--- config.mk ---
export PLATFORM = ihp-sg13g2
export DESIGN_NAME = register_file_flat
export DESIGN_NICKNAME = d
export VERILOG_FILES = /design/src/rtl/register_file_if.sv /design/src/rtl/register_file.sv /design/src/flat_wrapper.sv
export SDC_FILE = /design/constraint.sdc
export NUM_CORES = 1
export LEC_CHECK = 0
export BUFFER_PORTS_ARGS = -buffer_cell sg13g2_buf_4
export CORE_MARGIN = 24
export CORE_UTILIZATION = 34
export CTS_CLUSTER_DIAMETER = 150
export DETAILED_ROUTE_END_ITERATION = 8
export GPL_ROUTABILITY_DRIVEN = 0
export SLEW_MARGIN = 20
export SYNTH_ARGS = -nofsm -noshare
export SYNTH_HDL_FRONTEND = slang
export SYNTH_SLANG_ARGS = --single-unit
--- constraint.sdc ---
create_clock -name clk -period 1.1 [get_ports clk]
set_input_delay 0.22 -clock clk [delete_from_list [all_inputs] [get_ports clk]]
set_output_delay 0.22 -clock clk [all_outputs]
set_load 0.1 [all_outputs]
--- src/rtl/register_file_if.sv ---
// Register file access bus: one write port, two combinational read ports, sticky error.
// Master drives addresses/data/controls; slave returns read data, valid flags and err.
interface register_file_if #(
  parameter int unsigned WIDTH = 8,
  parameter int unsigned AW    = 2
);
  logic             w_en;
  logic [AW-1:0]    w_addr;
  logic [WIDTH-1:0] w_data;
  logic [AW-1:0]    ra_addr;
  logic [AW-1:0]    rb_addr;
  logic [WIDTH-1:0] ra_data;
  logic [WIDTH-1:0] rb_data;
  logic             ra_valid;
  logic             rb_valid;
  logic             err_clr;
  logic             err;

  modport master (
    output w_en, w_addr, w_data, ra_addr, rb_addr, err_clr,
    input  ra_data, rb_data, ra_valid, rb_valid, err
  );

  modport slave (
    input  w_en, w_addr, w_data, ra_addr, rb_addr, err_clr,
    output ra_data, rb_data, ra_valid, rb_valid, err
  );
endinterface

--- src/rtl/register_file.sv ---
// DEPTH x WIDTH register file, 1 write / 2 combinational reads, written-since-reset flags, sticky err.
// Latency: write visible after one edge (same cycle with BYPASS); no backpressure, always accepts.
module register_file #(
  parameter int unsigned      WIDTH   = 8,
  parameter int unsigned      DEPTH   = 4,
  parameter int unsigned      AW      = 2,
  parameter logic [WIDTH-1:0] RST_VAL = '0,
  parameter bit               BYPASS  = 1'b1
) (
  input logic           clk,
  input logic           rst,
  register_file_if.slave bus
);

  logic [WIDTH-1:0] mem [DEPTH];
  logic [DEPTH-1:0] valid;
  logic             err_q;
  logic             w_in_range;
  logic             wr_ok;
  logic             en_unknown;
  logic             err_set;

  assign w_in_range = 32'(bus.w_addr) < DEPTH;
  assign wr_ok      = bus.w_en & w_in_range;

  // An X/Z enable can only be observed in a four-state simulator; hardware sees a plain 0.
`ifndef SYNTHESIS
  assign en_unknown = (bus.w_en !== 1'b0) && (bus.w_en !== 1'b1);
`else
  assign en_unknown = 1'b0;
`endif

  assign err_set = (bus.w_en & ~w_in_range) | en_unknown;

  always_ff @(posedge clk or posedge rst) begin
    if (rst) begin
      for (int i = 0; i < int'(DEPTH); i++) begin
        mem[i] <= RST_VAL;
      end
      valid <= '0;
      err_q <= 1'b0;
    end else begin
      if (wr_ok) begin
        mem[bus.w_addr]   <= bus.w_data;
        valid[bus.w_addr] <= 1'b1;
      end
      // Set has priority over clear so a fresh error is never lost.
      if (err_set) begin
        err_q <= 1'b1;
      end else if (bus.err_clr) begin
        err_q <= 1'b0;
      end
    end
  end

  // Returns {valid, data}; out-of-range addresses read as zero and never bypass.
  function automatic logic [WIDTH:0] read_port(input logic [AW-1:0] addr);
    logic [WIDTH:0] r;
    r = '0;
    if (32'(addr) < DEPTH) begin
      r = {valid[addr], mem[addr]};
    end
    if (BYPASS && wr_ok && (addr == bus.w_addr)) begin
      r = {1'b1, bus.w_data};
    end
    return r;
  endfunction

  always_comb begin
    {bus.ra_valid, bus.ra_data} = read_port(bus.ra_addr);
    {bus.rb_valid, bus.rb_data} = read_port(bus.rb_addr);
  end

  assign bus.err = err_q;

endmodule

--- src/flat_wrapper.sv ---
// flat-port wrapper written by rule: the top's interface ports become plain ports
module register_file_flat 
#(
  parameter int unsigned      WIDTH   = 8,
  parameter int unsigned      DEPTH   = 4,
  parameter int unsigned      AW      = 2,
  parameter logic [WIDTH-1:0] RST_VAL = '0,
  parameter bit               BYPASS  = 1'b1
)
  (clk, rst, bus_w_en, bus_w_addr, bus_w_data, bus_ra_addr, bus_rb_addr, bus_err_clr, bus_ra_data, bus_rb_data, bus_ra_valid, bus_rb_valid, bus_err);
  register_file_if #(.WIDTH(WIDTH), .AW(AW)) bus_i ();
  input logic clk;
  input logic rst;
  input wire logic [$bits(bus_i.w_en)-1:0] bus_w_en;
  input wire logic [$bits(bus_i.w_addr)-1:0] bus_w_addr;
  input wire logic [$bits(bus_i.w_data)-1:0] bus_w_data;
  input wire logic [$bits(bus_i.ra_addr)-1:0] bus_ra_addr;
  input wire logic [$bits(bus_i.rb_addr)-1:0] bus_rb_addr;
  input wire logic [$bits(bus_i.err_clr)-1:0] bus_err_clr;
  output wire logic [$bits(bus_i.ra_data)-1:0] bus_ra_data;
  output wire logic [$bits(bus_i.rb_data)-1:0] bus_rb_data;
  output wire logic [$bits(bus_i.ra_valid)-1:0] bus_ra_valid;
  output wire logic [$bits(bus_i.rb_valid)-1:0] bus_rb_valid;
  output wire logic [$bits(bus_i.err)-1:0] bus_err;
  assign bus_i.w_en = bus_w_en;
  assign bus_i.w_addr = bus_w_addr;
  assign bus_i.w_data = bus_w_data;
  assign bus_i.ra_addr = bus_ra_addr;
  assign bus_i.rb_addr = bus_rb_addr;
  assign bus_i.err_clr = bus_err_clr;
  assign bus_ra_data = bus_i.ra_data;
  assign bus_rb_data = bus_i.rb_data;
  assign bus_ra_valid = bus_i.ra_valid;
  assign bus_rb_valid = bus_i.rb_valid;
  assign bus_err = bus_i.err;
  register_file #(.WIDTH(WIDTH), .DEPTH(DEPTH), .AW(AW), .RST_VAL(RST_VAL), .BYPASS(BYPASS)) u_core (.clk(clk), .rst(rst), .bus(bus_i));
endmodule
## Yosys cells after proc, flatten, opt, wreduce, memory -nomap -nowiden

Index checks and enable logic that the tools add are counted.

- Equality and inequality tests: 2
- Bitwise gates (word level): 4
- Order comparisons: 8
- Muxes and demuxes: 17
- Reductions and logical operators: 4

Operator list:

| operator | count |
|---|---|
| $mux 8 | 5 |
| $bmux 8 s2 | 2 |
| $bwmux 32 | 1 |
| $mux 9 | 2 |
| $demux 8 s2 | 1 |
| $ge 3x3->1 const B | 3 |
| $lt 2x3->1 const B | 3 |
| $not 2->3 | 3 |
| $bmux 1 s2 | 2 |
| $eq 2x2->1 | 2 |
| $logic_and 1x1->1 | 4 |
| $or 4x4->4 | 1 |
| $lt 3x1->1 const B | 1 |
| $mux 1 | 3 |
| $demux 1 s2 | 1 |
| $ge 2x1->1 const B | 1 |

- Bits of input ports: 18
- Bits in registers: 36
- Output and inout port bits: 19
- Logic and storage cells: 40

## Logic depth before layout (Yosys ltp)

- Depth in word-level cells: 6
- Mapped depth: 5
- Gate-level depth less buffers: 3

## Worst setup path before layout

Ideal clock, no wire load.

- Kind: input port to output port
- Start point: input port bus_ra_addr[1]
- End point: output port bus_ra_valid
- Path slack: -0.121 ns
- Stages: 5
- Data arrival time: 1.001 ns
- Buffers on the path: 2
- Required time: 0.880 ns
- Path through: buf_8 -> xnor2_1 -> nand3_1 -> buf_4 -> nand2_1

- Word-level cells in the longest chain between the ends: 3
- Elaborated cells between the ends (all ways): 5
- Classes of those cells: eq/ne: 1; mux: 3; reduce/logical: 1

Ends and longest elaborated chain:

| item | RTL line | RTL |
|---|---|---|
| start: declaration | flat_wrapper.sv:17 | `input wire logic [$bits(bus_i.ra_addr)-1:0] bus_ra_addr;` |
| $bmux 1 s2 or $eq 2x2->1 (tied branches) | register_file.sv:61, register_file.sv:63 |  |
| $mux 1 (not written as such) or $logic_and 1x1->1 (tied branches) | register_file.sv:61, register_file.sv:63 |  |
| $mux 9 (*) | register_file.sv:63 | `if (BYPASS && wr_ok && (addr == bus.w_addr)) begin` |
| end: declaration | flat_wrapper.sv:22 | `output wire logic [$bits(bus_i.ra_valid)-1:0] bus_ra_valid;` |

Mark *: on every way between the ends. The rest lies on a longest branch, timed or not. The select of a mux whose other input is x is not followed.

## Final worst setup path

- Start point: input port bus_rb_addr[0]
- End point: output port bus_rb_data[4]

- Word-level cells in the longest chain between the ends: 5
- Elaborated cells between the ends (all ways): 7
- Classes of those cells: eq/ne: 1; mux: 4; bitwise: 1; reduce/logical: 1

Ends and longest elaborated chain:

| item | RTL line | RTL |
|---|---|---|
| start: declaration | flat_wrapper.sv:18 | `input wire logic [$bits(bus_i.rb_addr)-1:0] bus_rb_addr;` |
| $not 2->3 (not written as such) | register_file.sv:61 | `r = {valid[addr], mem[addr]};` |
| $bmux 8 s2 | register_file.sv:61 |  |
| $mux 8 (not written as such) (2 in a row) | register_file.sv:61 |  |
| $mux 9 (*) | register_file.sv:63 |  |
| end: declaration | flat_wrapper.sv:21 | `output wire logic [$bits(bus_i.rb_data)-1:0] bus_rb_data;` |

Marked as above.

==> results_dict.tcl <==
set metrics [dict create \
    port_buffers 34 \
    pre_cts_slack_ps -128.8 \
    numCtsBuffers 9 \
    final_area_um2 5120 \
    slowest_stage "mux2_2" \
    ys.flop_type "dfrbpq_1" \
    area_delta_synth_final_pct 36.46 \
    drc_errors 0 \
    ys_ff_latch 36 \
    cp_max_fo 3 \
    multi_input_area_um2 1771 \
    die_y_um 153.1 \
    swShare_pct 27.74 \
    dieArea_um2 23420 \
    h-tree-depth 3 \
    r2r_start "u_core.mem[2]$_DFFE_PP0P_" \
    cp_common_cell "buf_8" \
    rows 27 \
    nets 224 \
    syn-num-nets 152 \
    grt.overflow.total 0 \
    drv_fanout 0 \
    skew_ps 0 \
    r2r_cells 1 \
    clock_latency_ps 230 \
    hold_class "in2reg" \
    endpoint "bus_rb_data[4]" \
    synth_top_area_share_pct 47.00 \
    ant_nets 0 \
    path_buf_inv 3 \
    hold_buffers 0 \
    internal_power_uw 3107 \
    layout-drive-gt1-share_pct 40.87 \
    grt_pass1_wl_mm 11.73 \
    irDropWorstVdd_mv 6.095 \
    p_comb_share_pct 36.3 \
    relSlewSlack_pct 88.52 \
    crit_cells 6 \
    final_cell_mix "dfrbpq_1, mux2_1, buf_8" \
    grt_pass1_vias 1542 \
    fmax_mhz 869.8 \
    min-delay-start "bus_w_data[1]" \
    finalHoldViolations 0 \
    crit_type "in2out" \
    rsz0062_at_grt "true" \
    ys_warn_count 1 \
    yosysTopAreaCell "dfrbpq_1" \
    worst_slew_pin_slew_ps 287.7 \
    core_area_um2 10680 \
    r2r_slack_ps 650 \
    power.density_nw_per_um2 839.9 \
    first_pass_iters 4 \
    n_tap_cell 0 \
    vias 1398 \
    pwr-share-seq_pct 49.1 \
    grt_usage_pct 4.699 \
    drt_wl_total_mm 7.790 \
    grt_start_max_net_pins 9 \
    die_x_um 153.1 \
    slowest_delay_ps 160 \
    clk_pin_slew_ps 40 \
    fin_crit_sh_pct 104.5 \
    slew_viol_final 0 \
    worstSetupEndpointType "output pin" \
    synthCells 134 \
    fillerInstances 574 \
    synth_cell_types 17 \
    yosys-top-cells-area "dfrbpq_1, mux2_1, mux4_1" \
    layout_commonest_cell "dfrbpq_1" \
    fin_util_pct 47.94 \
    placed_cell_area_um2 4494 \
    dp_hpwl_mm 6.094 \
    crit_required_ps 880 \
    crit_chain "buf_8 -> xnor2_1 -> nand3_1 -> buf_2 -> mux2_2 -> buf_8" \
    start_util_pct 35.13 \
    worst_slack_ps -49.64 \
    clkSinkCount 36 \
    leakagePower_uw 0.4026 \
    viasPerCell 6.721 \
    synth_area_um2 3752 \
    cts_buffer_depth 2 \
    max_cap_violations 0 \
    io_pins 37 \
    min_period_ps 1150 \
    crit_arrival_ps 930 \
    cts_root_buf "buf_4" \
    syn_avg_cell_area_um2 28.00 \
    antenna_found_initial 0 \
    run_status "complete, but fails checks" \
    tritoncts "built" \
    rr_endpoint "u_core.mem[2]$_DFFE_PP0P_" \
    holdPathStages 2 \
    startpoint_type "input pin" \
    diodes 0 \
    ys_seq_area_share_pct 47.00 \
    crit_start "bus_rb_addr[0]" \
    clkPwrFrac_pct 14.6 \
    violations "negative setup slack" \
    drtIter0Drc 80 \
    setup_violations 16 \
    p_sw_uw 1193 \
    seqCellArea_um2 1764 \
    wire_per_inst_um 37.45 \
    path_delay_family "buffers and inverters" \
]
-- state kept, by name (all words and copies together), names as in the netlist --
| signal | flops |
|---|---|
| u_core.mem | 32 |
| u_core.valid | 4 |
-- routing by layer --
layer,wire length [um],vias to the layer above,GRT usage [%]
Metal1,-,699,-
Metal2,4128,663,12.09
Metal3,3504,36,7.253
Metal4,157,0,0
Metal5,0,-,0
-- cell families after synthesis --
family	share of synthesized area, %
buf+inv	6.576
mux	41.49
xor+xnor	1.547
other cells	0.1934
flops	47.00
simple gates	3.191
-- layout make-up --
class / instances / area share (%)
flip-flops and latches: 36 / 34.44
inverters: 5 / 0.6024
clock buffers: 9 / 2.551
clock inverters: 4 / 0.4252
multi-input cells: 82 / 34.59
repair buffers: 71 / 27.25
tie cells: 1 / 0.1417
-- repair_timing --
item | CTS | global route
setup endpoints to repair | 17 | 18
cloned | 0 | 0
hold endpoints to repair | 0 | 0
resized for setup | 35 | 2
setup buffers | 3 | 1
pin swaps | 6 | 1
-- power groups by stage --
stage	Sequential [uW]	Combinational, uW	Clock (uW)
after floorplan	2090	971	0
after CTS	2110	1580	637
after global routing	2130	1630	689
final	2110	1560	627
after global placement	2110	1280	0
after detailed placement	2130	1290	0
-- Yosys cell counts, types with 3 or more instances --
master	count
xnor2_1	4
buf_8	3
dfrbpq_1	36
mux4_1	18
nand3_1	4
inv_1	3
mux2_1	48
-- worst min-delay path by stage --
stage	slack [ps]	end
after floorplan	270	u_core.valid[2]$_DFFE_PP0P_
after global placement	280	u_core.valid[3]$_DFFE_PP0P_
after detailed placement	290	u_core.valid[2]$_DFFE_PP0P_
after CTS	190	u_core.mem[16]$_DFFE_PP0P_
after global routing	180	u_core.mem[5]$_DFFE_PP0P_
final	200	u_core.mem[25]$_DFFE_PP0P_
-- metrics by stage --
stage	setup TNS [ps]	instances	power, uW	hold slack, ps
6_report	-628.6	208	4300	199.8
5_1_grt	-1509	208	4447	181.9
4_1_cts	-737.7	207	4323	193.4
3_5_place_dp	-1943	191	3420	292.9
3_3_place_gp	-1642	191	3387	284.4
2_1_floorplan	0	134	3058	272.6
Power figures use the tool's default switching activity.
